[config.mk]
export PLATFORM = asap7
export DESIGN_NAME = trig_phase_quadrant_gen
export DESIGN_NICKNAME = d
export VERILOG_FILES = /design/src/rtl/trig_phase_quadrant_gen.sv
export SDC_FILE = /design/constraint.sdc
export NUM_CORES = 1
export LEC_CHECK = 0
export ABC_AREA = 1
export BUFFER_PORTS_ARGS = -buffer_cell BUFx4_ASAP7_75t_R
export CAP_MARGIN = 20
export CORE_MARGIN = 2.5
export CORE_UTILIZATION = 40
export CORNER = BC
export DETAILED_ROUTE_END_ITERATION = 10
export PLACE_DENSITY = 0.59
export SLEW_MARGIN = 0
export SYNTH_ARGS = -nofsm -noshare
export SYNTH_HDL_FRONTEND = slang
export SYNTH_SLANG_ARGS = --single-unit
[constraint.sdc]
# times in ps, capacitances in fF
create_clock -name clk -period 215 [get_ports clk]
set_input_delay 10.75 -clock clk [delete_from_list [all_inputs] [get_ports clk]]
set_output_delay 10.75 -clock clk [all_outputs]
set_load 2 [all_outputs]
[src/rtl/trig_phase_quadrant_gen.sv]
// Phase stage of the trig functional-link expansion: steps k = 1..NUM_HARM per sample and folds k*pi*x into a quarter-wave index plus swap/sign/zero flags.
// Optional build macro TRIG_PHASE_ROUND_EN selects round-to-nearest phase quantisation instead of truncation.
module trig_phase_quadrant_gen #(
  parameter int NUM_HARM = 4,
  parameter int IN_W     = 16
) (
  input  logic            clk,
  input  logic            rst,
  input  logic            in_valid,
  output logic            in_ready,
  input  logic [IN_W-1:0] x_in,
  output logic            out_valid,
  input  logic            out_ready,
  output logic [6:0]      out_idx,
  output logic            out_swap,
  output logic            out_sin_neg,
  output logic            out_cos_neg,
  output logic            out_sin_zero,
  output logic            out_cos_zero,
  output logic [3:0]      out_harm,
  output logic            out_last,
  output logic            dbg_state
);

  // Handshake: a transfer happens on a rising edge where valid and ready are both high;
  // valid never depends on ready and the beat fields hold steady until that transfer.

  localparam logic [0:0] S_IDLE = 1'b0;
  localparam logic [0:0] S_RUN  = 1'b1;
  localparam logic [3:0] LAST_K = 4'(NUM_HARM);

  logic [0:0]      state;
  logic [IN_W-1:0] x_reg;
  logic [IN_W-1:0] acc;
  logic [3:0]      k;

  always_ff @(posedge clk) begin
    if (rst) begin
      state <= S_IDLE;
      x_reg <= '0;
      acc   <= '0;
      k     <= '0;
    end else begin
      case (state)
        S_IDLE: begin
          if (in_valid) begin
            x_reg <= x_in;
            acc   <= x_in;
            k     <= 4'd1;
            state <= S_RUN;
          end
        end
        S_RUN: begin
          if (out_ready) begin
            if (k == LAST_K) begin
              state <= S_IDLE;
            end else begin
              // Accumulating x gives k*x mod 2^IN_W, i.e. k*pi*x mod 2*pi.
              acc <= acc + x_reg;
              k   <= k + 4'd1;
            end
          end
        end
        default: state <= S_IDLE;
      endcase
    end
  end

  logic       running;
  logic [7:0] ph8;
  logic [1:0] quad;
  logic [5:0] r;
  logic       swap;
  logic       sin_neg;
  logic       cos_neg;

  always_comb begin
    running = (state == S_RUN);
`ifdef TRIG_PHASE_ROUND_EN
    // Adding half an LSB of ph8 below the cut is the same as carrying in the next bit down.
    ph8 = acc[IN_W-1 -: 8] + {7'b0, acc[IN_W-9]};
`else
    ph8 = acc[IN_W-1 -: 8];
`endif
    quad    = ph8[7:6];
    r       = ph8[5:0];
    swap    = quad[0];
    sin_neg = quad[1];
    cos_neg = quad[1] ^ quad[0];
  end

  // Fields are forced to zero outside RUN so reset and idle present a clean bus.
  always_comb begin
    in_ready     = (state == S_IDLE) & ~rst;
    out_valid    = running;
    out_idx      = running ? {1'b0, r} : 7'd0;
    out_swap     = running & swap;
    out_sin_neg  = running & sin_neg;
    out_cos_neg  = running & cos_neg;
    out_sin_zero = running & (r == 6'd0) & ~swap;
    out_cos_zero = running & (r == 6'd0) & swap;
    out_harm     = running ? k : 4'd0;
    out_last     = running & (k == LAST_K);
    dbg_state    = state[0];
  end

endmodule

==> results of run 1 <==
==> cells in the final DEF (no fill, tap or decap), drive strengths merged, types with 13 or more instances in the layout <==
master,netlist,final
AND3,13,13
AO21,22,22
AOI21,25,25
BUF,17,88
DFFHQN,37,37
INV,53,55
NAND2,50,50
NOR2,56,56
OAI21,41,41
XOR2,19,19
==> worst min path at each step <==
stage / cells after the start / slack [ps] / endpoint
finish: 4 / 2 / acc[3]
CTS: 4 / 0.08 / acc[8]
global route: 4 / 3 / acc[3]
global placement: 2 / 34 / x_reg[1]
detailed placement: 2 / 35 / x_reg[1]
floorplan: 1 / 12 / x_reg[3]
==> per-layer routing <==
layer | share of wire (%) | global-route usage, %
M2 | 41 | 11.2
M3 | 48 | 9.88
M4 | 8.1 | 1.92
M5 | 3.1 | 1.21
M6 | 0 | 0
M7 | 0 | 0
==> stage by stage <==
stage | power, W | cell area, um^2
after floorplan | 0.000586 | 46.2
after global placement | 0.000632 | 52.0
after detailed placement | 0.000633 | 52.0
after CTS | 0.000827 | 54.4
after global routing | 0.000854 | 54.9
final | 0.000826 | 54.9
==> power breakdown <==
group / switching [W] / internal (W) / total, W / leakage, nW
Sequential: 0.0000286 / 0.000287 / 0.000316 / 5.99
Combinational: 0.000173 / 0.000148 / 0.000321 / 28.5
Clock: 0.0000973 / 0.0000920 / 0.000189 / 0.707
==> timing repair <==
| action | CTS | global route |
|---|---|---|
| setup endpoints to repair | 2 | 3 |
| setup buffers | 1 | 5 |
| endpoints found under the hold margin | 29 | 1 |
| gates resized for setup | 0 | 1 |
| hold buffers | 20 | 1 |
| cloned | 0 | 0 |
| pin swaps | 0 | 1 |
==> worst register-to-register path, stage delays in order (launching register included) <==
cell	delay [ps]
DFFHQNx1	48
NOR2x2	15
FAx1	26
INVx1	16
NAND2x1	14
NOR2x1	9
OAI21x1	18
XOR2x2	29
OAI22x1	9
AOI21x1	10
==> cell type report <==
| class | instances | area (um^2) | share of cell area (%) |
|---|---|---|---|
| multi-input combinational | 280 | 30.8 | 56.1 |
| sequential | 37 | 10.8 | 19.6 |
| timing repair buffer | 82 | 7.48 | 13.6 |
| inverter | 53 | 2.62 | 4.78 |
| tap | 78 | 2.27 | 4.14 |
| clock buffer | 6 | 0.744 | 1.35 |
| clock inverter | 2 | 0.146 | 0.265 |
| tie | 1 | 0.0437 | 0.0796 |
==> cell families after synthesis <==
logic type               synth area share [%]
flip-flops                               23.3
AO/OA/AOI/OAI                            28.0
other                                  0.0946
XOR/XNOR                                 8.04
buffers and inverters                    9.84
adder cells (fa/ha/maj)                 0.442
AND/OR/NAND/NOR                          30.2
==> impl_metrics.env, run 1 <==
export IMPL_final_hold_viol_count=0
export IMPL_avgSynthCellArea_um2=0.119
export IMPL_first_pass_iters=2
export IMPL_tns_ps=0
export IMPL_coreArea_um2=113
export IMPL_finClkSkew_ps=2.29
export IMPL_clk_latency_ps=42
export IMPL_path_buf_inv=1
export IMPL_synthToLayoutAreaGrowth_pct=18.9
export IMPL_via_per_inst=6.20
export IMPL_drt_drc_violations_left=0
export IMPL_clock_path_buffers=2
export IMPL_synth_common_cells="50 x NOR2x1, 43 x INVx1, 41 x OAI21x1, 39 x NAND2x1, 37 x DFFHQNx1"
export IMPL_fin_ws_ps=8.10
export IMPL_max_stage_delay_ps=59
export IMPL_place_gp_congestion=0.558
export IMPL_dieHeight_um=15.7
export IMPL_grt_pass1_wl_um=1600
export IMPL_clk_pin_slew_ps=18
export IMPL_cp_max_fo=5
export IMPL_status="finished clean"
export IMPL_portBuffers=38
export IMPL_place_hpwl_um=799
export IMPL_cp_required_ps=204
export IMPL_cp_cell_sequence="OR4x1 > OR4x1 > NOR2x1 > BUFx4"
export IMPL_power_per_cell_area_nw_per_um2=15000
export IMPL_crit_family="simple AND/OR/NAND/NOR gates"
export IMPL_core_rowCount=39
export IMPL_ys_seq_area_share_pct=23.3
export IMPL_async_flop_share_pct=0
export IMPL_drv_cap=0
export IMPL_yosys_area_top_type="DFFHQNx1"
export IMPL_dr_wl_m3_um=478
export IMPL_m2_length_um=414
export IMPL_grt_start_max_net_pins=21
export IMPL_cts_sinks=37
export IMPL_m4_length_um=81
export IMPL_dp_cells=504
export IMPL_cts_tree="done"
export IMPL_yosysMostFrequentCell="NOR2x1"
export IMPL_synthCells=388
export IMPL_grt_pass1_vias=3175
export IMPL_synthTopCellsByArea="DFFHQNx1 23%, OAI21x1 10%, NOR2x1 9.5%"
export IMPL_cp_arrival_ps=196
export IMPL_grt_total_usage_pct=5.01
export IMPL_drtIter0Drc=35
export IMPL_finalSetupViolCount=0
export IMPL_dp_slack_ps=7.09
export IMPL_tightest_slew_ps=61.4
export IMPL_instances_no_fill=539
export IMPL_ios=40
export IMPL_ys_ff_latch=37
export IMPL_rr_endpoint="acc[6]"
export IMPL_drv_slew=0
export IMPL_ys_types=37
export IMPL_ctsRootBufferMaster="BUFx4"
export IMPL_final_layout_size_suffix_gt1_share_pct=37.1
export IMPL_grt_overflow_total=0
export IMPL_start_kind="flip-flop"
export IMPL_start_util_pct=41.1
export IMPL_antenna_cells=0
export IMPL_cts_htree_levels=2
export IMPL_syn_nets=409
export IMPL_fillers=643
export IMPL_min_delay_start="x_in[3]"
export IMPL_wl_um=1010
export IMPL_cp_depth=4
export IMPL_critPathKind="flip-flop to output port"
export IMPL_vias=3342
export IMPL_rsz0062_at_grt="no"
export IMPL_startpoint="dbg_state"
export IMPL_hold_class="input port to flip-flop"
export IMPL_ff2ff_setup_slack_ps=9
export IMPL_synth_top_area_share_pct=23.3
export IMPL_ys_flop_type="DFFHQNx1"
export IMPL_yosysWarnings=1
export IMPL_die_w_um=15.7
export IMPL_nets=481
export IMPL_numCtsBuffers=5
export IMPL_synth_area_um2=46.2
export IMPL_peakVddDrop_mv=4.24
export IMPL_die_area_um2=248
export IMPL_r2r_start="acc[0]"
export IMPL_final_util_pct=48.8
export IMPL_holdWs_ps=2.48
export IMPL_worstSetupEndpointType="output port"
export IMPL_p_leak_nw=35.2
export IMPL_routedWlPerCell_um=1.86
export IMPL_min_period_ps=207
export IMPL_crit_slowest_cell="DFFHQNx1"
export IMPL_max_clock_freq_ghz=4.83
export IMPL_ant_nets=0
export IMPL_path_common_cell="OR4x1"
export IMPL_reg2reg_depth=9
export IMPL_period_share_pct=96.2
export IMPL_worstSetupEndpoint="out_sin_zero"
export IMPL_maxSlewHeadroom_pct=80.8
(Power assumes the default switching activity.)
==> run 2: changes to the inputs <==
- CELL_PAD_IN_SITES_DETAIL_PLACEMENT: unset -> 1
- CELL_PAD_IN_SITES_GLOBAL_PLACEMENT: unset -> 1
- PLACE_DENSITY: 0.59 -> unset
- PLACE_DENSITY_LB_ADDON: unset -> 0.1
==> run 2 against run 1 <==
Net effect:
- sequential share of layout area decreased by 0.43 points
- design area increased by 2.3%
- global-route usage increased by 0.38 points
- count of clock-buffer cells in the layout increased by 1
- core utilization increased by 1.1 points
- combinational power increased by 4%
- register-to-register slack got worse by 2 ps
- critical path depth increased by 2
- first-iteration DRC count increased by 83%
- clock skew increased by 0.82 ps
- critical path type unchanged
==> impl_metrics.env, run 2 (synthesized netlist as in run 1, its figures left out) <==
export IMPL_grt_pass1_wl_um=1700
export IMPL_finClkSkew_ps=3.10
export IMPL_grt_total_usage_pct=5.39
export IMPL_grt_pass1_vias=3372
export IMPL_tightest_slew_ps=59.7
export IMPL_via_per_inst=6.24
export IMPL_stdcell_area_um2=56.2
export IMPL_ant_nets=0
export IMPL_fin_ws_ps=6.00
export IMPL_period_share_pct=97.2
export IMPL_cts_tree="done"
export IMPL_start_util_pct=41.1
export IMPL_die_w_um=15.7
export IMPL_cts_sinks=37
export IMPL_numCtsBuffers=5
export IMPL_cts_htree_levels=2
export IMPL_finalSetupViolCount=0
export IMPL_maxSlewHeadroom_pct=81.3
export IMPL_r2r_start="acc[0]"
export IMPL_antenna_cells=0
export IMPL_final_hold_viol_count=0
export IMPL_ctsRootBufferMaster="BUFx4"
export IMPL_tns_ps=0
export IMPL_clock_path_buffers=2
export IMPL_cp_required_ps=204
export IMPL_drv_slew=0
export IMPL_grt_start_max_net_pins=21
export IMPL_dpl_cell_area_um2=52.3
export IMPL_min_period_ps=209
export IMPL_core_rowCount=39
export IMPL_status="finished clean"
export IMPL_vias=3431
export IMPL_routedWlPerCell_um=2.01
export IMPL_grt_overflow_total=0
export IMPL_startpoint="acc[9]"
export IMPL_drtIter0Drc=64
export IMPL_coreArea_um2=113
export IMPL_die_area_um2=248
export IMPL_synthToLayoutAreaGrowth_pct=21.5
export IMPL_hold_class="input port to flip-flop"
export IMPL_dp_slack_ps=8.86
export IMPL_final_cell_mix="50 x NOR2x1, 43 x INVx1, 43 x BUFx4"
export IMPL_min_delay_start="x_in[8]"
export IMPL_clk_latency_ps=44
export IMPL_peakVddDrop_mv=4.82
export IMPL_wl_um=1110
export IMPL_ios=40
export IMPL_drt_drc_violations_left=0
export IMPL_dieHeight_um=15.7
export IMPL_power_per_cell_area_nw_per_um2=15700
export IMPL_first_pass_iters=3
export IMPL_holdWs_ps=1.74
export IMPL_worstSetupEndpointType="output port"
export IMPL_drv_cap=0
export IMPL_clk_pin_slew_ps=19
export IMPL_cp_max_fo=4
export IMPL_p_leak_nw=36.6
export IMPL_start_kind="flip-flop"
export IMPL_portBuffers=38
export IMPL_nets=492
export IMPL_final_common_cell="NOR2x1"
export IMPL_place_gp_congestion=0.546
export IMPL_cp_arrival_ps=198
export IMPL_max_clock_freq_ghz=4.78
export IMPL_critPathKind="flip-flop to output port"
export IMPL_rsz0062_at_grt="yes"
export IMPL_place_hpwl_um=855
export IMPL_final_layout_size_suffix_gt1_share_pct=38.3
## run 2: cell count changes in the layout (fill, tap and decap cells not counted), sizes merged
cell	before	now
INV	55	54
BUF	88	100
## run 2: final timing paths
path	endpoint	slack (ps)	depth (start not counted)
worst min register to register	acc[0]	40	1
worst min-delay path	acc[8]	2	4
worst max-delay path	out_sin_zero	6	6
worst max register to register	acc[6]	7	9
## run 2: repair_timing
action / 4_1_cts / 5_1_grt
gates resized for setup: 1 / 2
endpoints found under the setup margin: 2 / 3
endpoints found under the hold margin: 30 / 0
pin swaps: 0 / 7
setup buffers: 1 / 11
gates cloned: 0 / 0
hold buffers: 22 / 0
## run 2: critical path, stage by stage (launching register included)
cell and delay, ps:
DFFHQNx1 42, BUFx3 18, INVx1 9, OR4x1 27, OR4x1 31, NOR2x1 9, BUFx4 19
## run 2: layout make-up
class / count / area (um^2)
fill: 832 / 56.4
multi-input combinational: 280 / 30.8
sequential: 37 / 10.8
timing repair buffer: 93 / 8.49
inverter: 53 / 2.61
tap: 78 / 2.27
clock buffer: 7 / 1.06
clock inverter: 1 / 0.0729
tie: 1 / 0.0437
## run 2: routing by layer
layer,up-vias,track usage (%),wire length (um)
M1,1411,-,-
M5,0,1.23,31
M2,1878,11.7,460
M6,0,0,0
M3,115,11.3,542
M4,27,1.81,71
M7,-,0,0
## run 2: report_power, final
group | internal, W | switching, W
Sequential | 0.000287 | 0.0000261
Combinational | 0.000156 | 0.000180
Clock | 0.000131 | 0.000100
## run 2: per-stage QoR
step | util, % | std cells | power [W]
after CTS | 49.0 | 539 | 0.000875
after global placement | 46.5 | 508 | 0.000636
after global routing | 49.9 | 550 | 0.000906
final | 49.9 | 550 | 0.000879
after floorplan | - | 388 | 0.000586
after detailed placement | 46.5 | 508 | 0.000638
==> run 3: changes to the inputs <==
- SETUP_SLACK_MARGIN: unset -> 20.0
==> run 3 against run 2 <==
Net effect:
- clock power down 26%
- core utilization up 1.5 points
- sequential share of layout area down 0.29 points
- first-iteration DRC count down 28%
- fmax up 3.9%
- worst setup slack better by 7.8 ps
- largest cell class unchanged
==> impl_metrics.env, run 3 (synthesized netlist as in run 1, its figures left out) <==
export IMPL_period_share_pct=93.6
export IMPL_final_cell_mix="49 x BUFx3, 45 x NOR2x1, 41 x OAI21x1, 41 x BUFx4, 38 x NAND2x1"
export IMPL_grt_pass1_wl_um=1730
export IMPL_dieHeight_um=15.7
export IMPL_routedWlPerCell_um=1.97
export IMPL_cp_arrival_ps=190
export IMPL_maxSlewHeadroom_pct=79.9
export IMPL_core_rowCount=39
export IMPL_cp_cell_sequence="BUFx3 > INVx2 > OR4x1 > OR4x1 > NOR2x1 > BUFx4f"
export IMPL_nets=509
export IMPL_drtIter0Drc=46
export IMPL_ff2ff_setup_slack_ps=18
export IMPL_holdWs_ps=2.94
export IMPL_finClkSkew_ps=2.81
export IMPL_start_util_pct=41.1
export IMPL_path_buf_inv=3
export IMPL_status="finished clean"
export IMPL_final_hold_viol_count=0
export IMPL_min_period_ps=201
export IMPL_peakVddDrop_mv=6.66
export IMPL_crit_slowest_cell="DFFHQNx1"
export IMPL_max_stage_delay_ps=41
export IMPL_cp_depth=6
export IMPL_cts_htree_levels=2
export IMPL_tightest_slew_ps=64.3
export IMPL_place_hpwl_um=853
export IMPL_fin_ws_ps=13.8
export IMPL_drv_cap=0
export IMPL_grt_overflow_total=0
export IMPL_hold_class="input port to flip-flop"
export IMPL_worstSetupEndpointType="output port"
export IMPL_dr_wl_m3_um=549
export IMPL_dp_slack_ps=5.95
export IMPL_start_kind="flip-flop"
export IMPL_final_util_pct=51.4
export IMPL_clk_pin_slew_ps=19
export IMPL_final_common_cell="BUFx3"
export IMPL_max_clock_freq_ghz=4.97
export IMPL_clk_latency_ps=44
export IMPL_grt_total_usage_pct=5.52
export IMPL_rsz0062_at_grt="yes"
export IMPL_rr_endpoint="acc[6]"
export IMPL_cp_required_ps=204
export IMPL_drt_drc_violations_left=0
export IMPL_drv_slew=0
export IMPL_m4_length_um=73
export IMPL_fillers=845
export IMPL_critPathKind="flip-flop to output port"
export IMPL_power_per_cell_area_nw_per_um2=14500
export IMPL_stdcell_area_um2=57.9
export IMPL_worstSetupEndpoint="out_cos_zero"
export IMPL_cts_sinks=37
export IMPL_grt_pass1_vias=3423
export IMPL_die_w_um=15.7
export IMPL_die_area_um2=248
export IMPL_wl_um=1120
export IMPL_synthToLayoutAreaGrowth_pct=25.3
export IMPL_ant_nets=0
export IMPL_cp_max_fo=2
export IMPL_dpl_cell_area_um2=52.1
export IMPL_grt_start_max_net_pins=21
export IMPL_final_layout_size_suffix_gt1_share_pct=45.4
export IMPL_startpoint="acc[9]"
export IMPL_first_pass_iters=4
export IMPL_min_delay_start="x_in[0]"
export IMPL_crit_family="simple AND/OR/NAND/NOR gates"
export IMPL_portBuffers=38
export IMPL_path_common_cell="OR4x1"
export IMPL_coreArea_um2=113
export IMPL_finalSetupViolCount=0
export IMPL_r2r_start="x_reg[0]"
export IMPL_cts_tree="done"
export IMPL_ios=40
export IMPL_clock_path_buffers=2
export IMPL_numCtsBuffers=5
export IMPL_tns_ps=0
export IMPL_ctsRootBufferMaster="BUFx4"
export IMPL_vias=3588
export IMPL_p_leak_nw=38.8
export IMPL_via_per_inst=6.33
export IMPL_m2_length_um=464
export IMPL_reg2reg_depth=9
export IMPL_antenna_cells=0
export IMPL_place_gp_congestion=0.532
## run 3: changes by cell type in the layout (fill, tap and decap cells not counted), moves of 2 or more
cell      change
INVx2         +7
INVx1         -7
BUFx6f        -2
BUFx3        +18
DFFHQNx2     +11
DFFHQNx1     -11
BUFx4         -2
BUFx4f        +2
NOR2x1        -5
NOR2x2        +5
## run 3: routing by layer
metal  global-route usage [%]  vias up  share of wire (%)
M3                       10.9      118                 49
M5                       1.68        0                2.8
M7                          0        -                  0
M2                       12.2     1992                 41
M4                       1.92       33                6.5
M6                          0        0                  0
M1                          -     1445                  -
## run 3: repair_timing
item | 4_1_cts | 5_1_grt
pin swaps | 10 | 20
hold endpoints to repair | 30 | 0
resized for setup | 17 | 11
setup buffers | 18 | 13
endpoints found under the setup margin | 16 | 15
hold buffers | 22 | 0
## run 3: where the power goes
group	leakage, nW	internal (W)	switching (W)
Combinational	31.8	0.000167	0.000186
Sequential	6.44	0.000289	0.0000273
Clock	0.554	0.0000681	0.000103
## run 3: worst min path at each step
stage               end  slack, ps  cells past startpoint
6_report       x_reg[0]          3                      3
2_1_floorplan  x_reg[3]         12                      1
3_3_place_gp   x_reg[1]         34                      2
5_1_grt        x_reg[0]        0.1                      3
4_1_cts        x_reg[0]          2                      3
3_5_place_dp   x_reg[1]         34                      2
## run 3: layout make-up
type,instances,area [um^2],area share [%]
clock buffers,6,0.583,1.01
clock inverters,2,0.175,0.302
inverters,53,2.71,4.68
multi-input cells,280,31.2,54.0
flip-flops and latches,37,10.9,18.9
well taps,78,2.27,3.93
tie cells,1,0.0437,0.0755
repair buffers,110,9.91,17.1
## run 3: metrics by stage
stage / cells / total power (W)
floorplan: 388 / 0.000586
global placement: 506 / 0.000634
detailed placement: 506 / 0.000636
CTS: 554 / 0.000829
global route: 567 / 0.000868
finish: 567 / 0.000840
## run 3: worst reg2reg max path, delay by kind of cell, from the launching register on
| kind | cells | stage delay, ps |
|---|---|---|
| buffers and inverters | 1 | 14 |
| AO/OA/AOI/OAI | 3 | 39 |
| adder cells (fa/ha/maj) | 1 | 22 |
| AND/OR/NAND/NOR | 3 | 37 |
| flip-flops | 1 | 46 |
| XOR/XNOR | 1 | 30 |
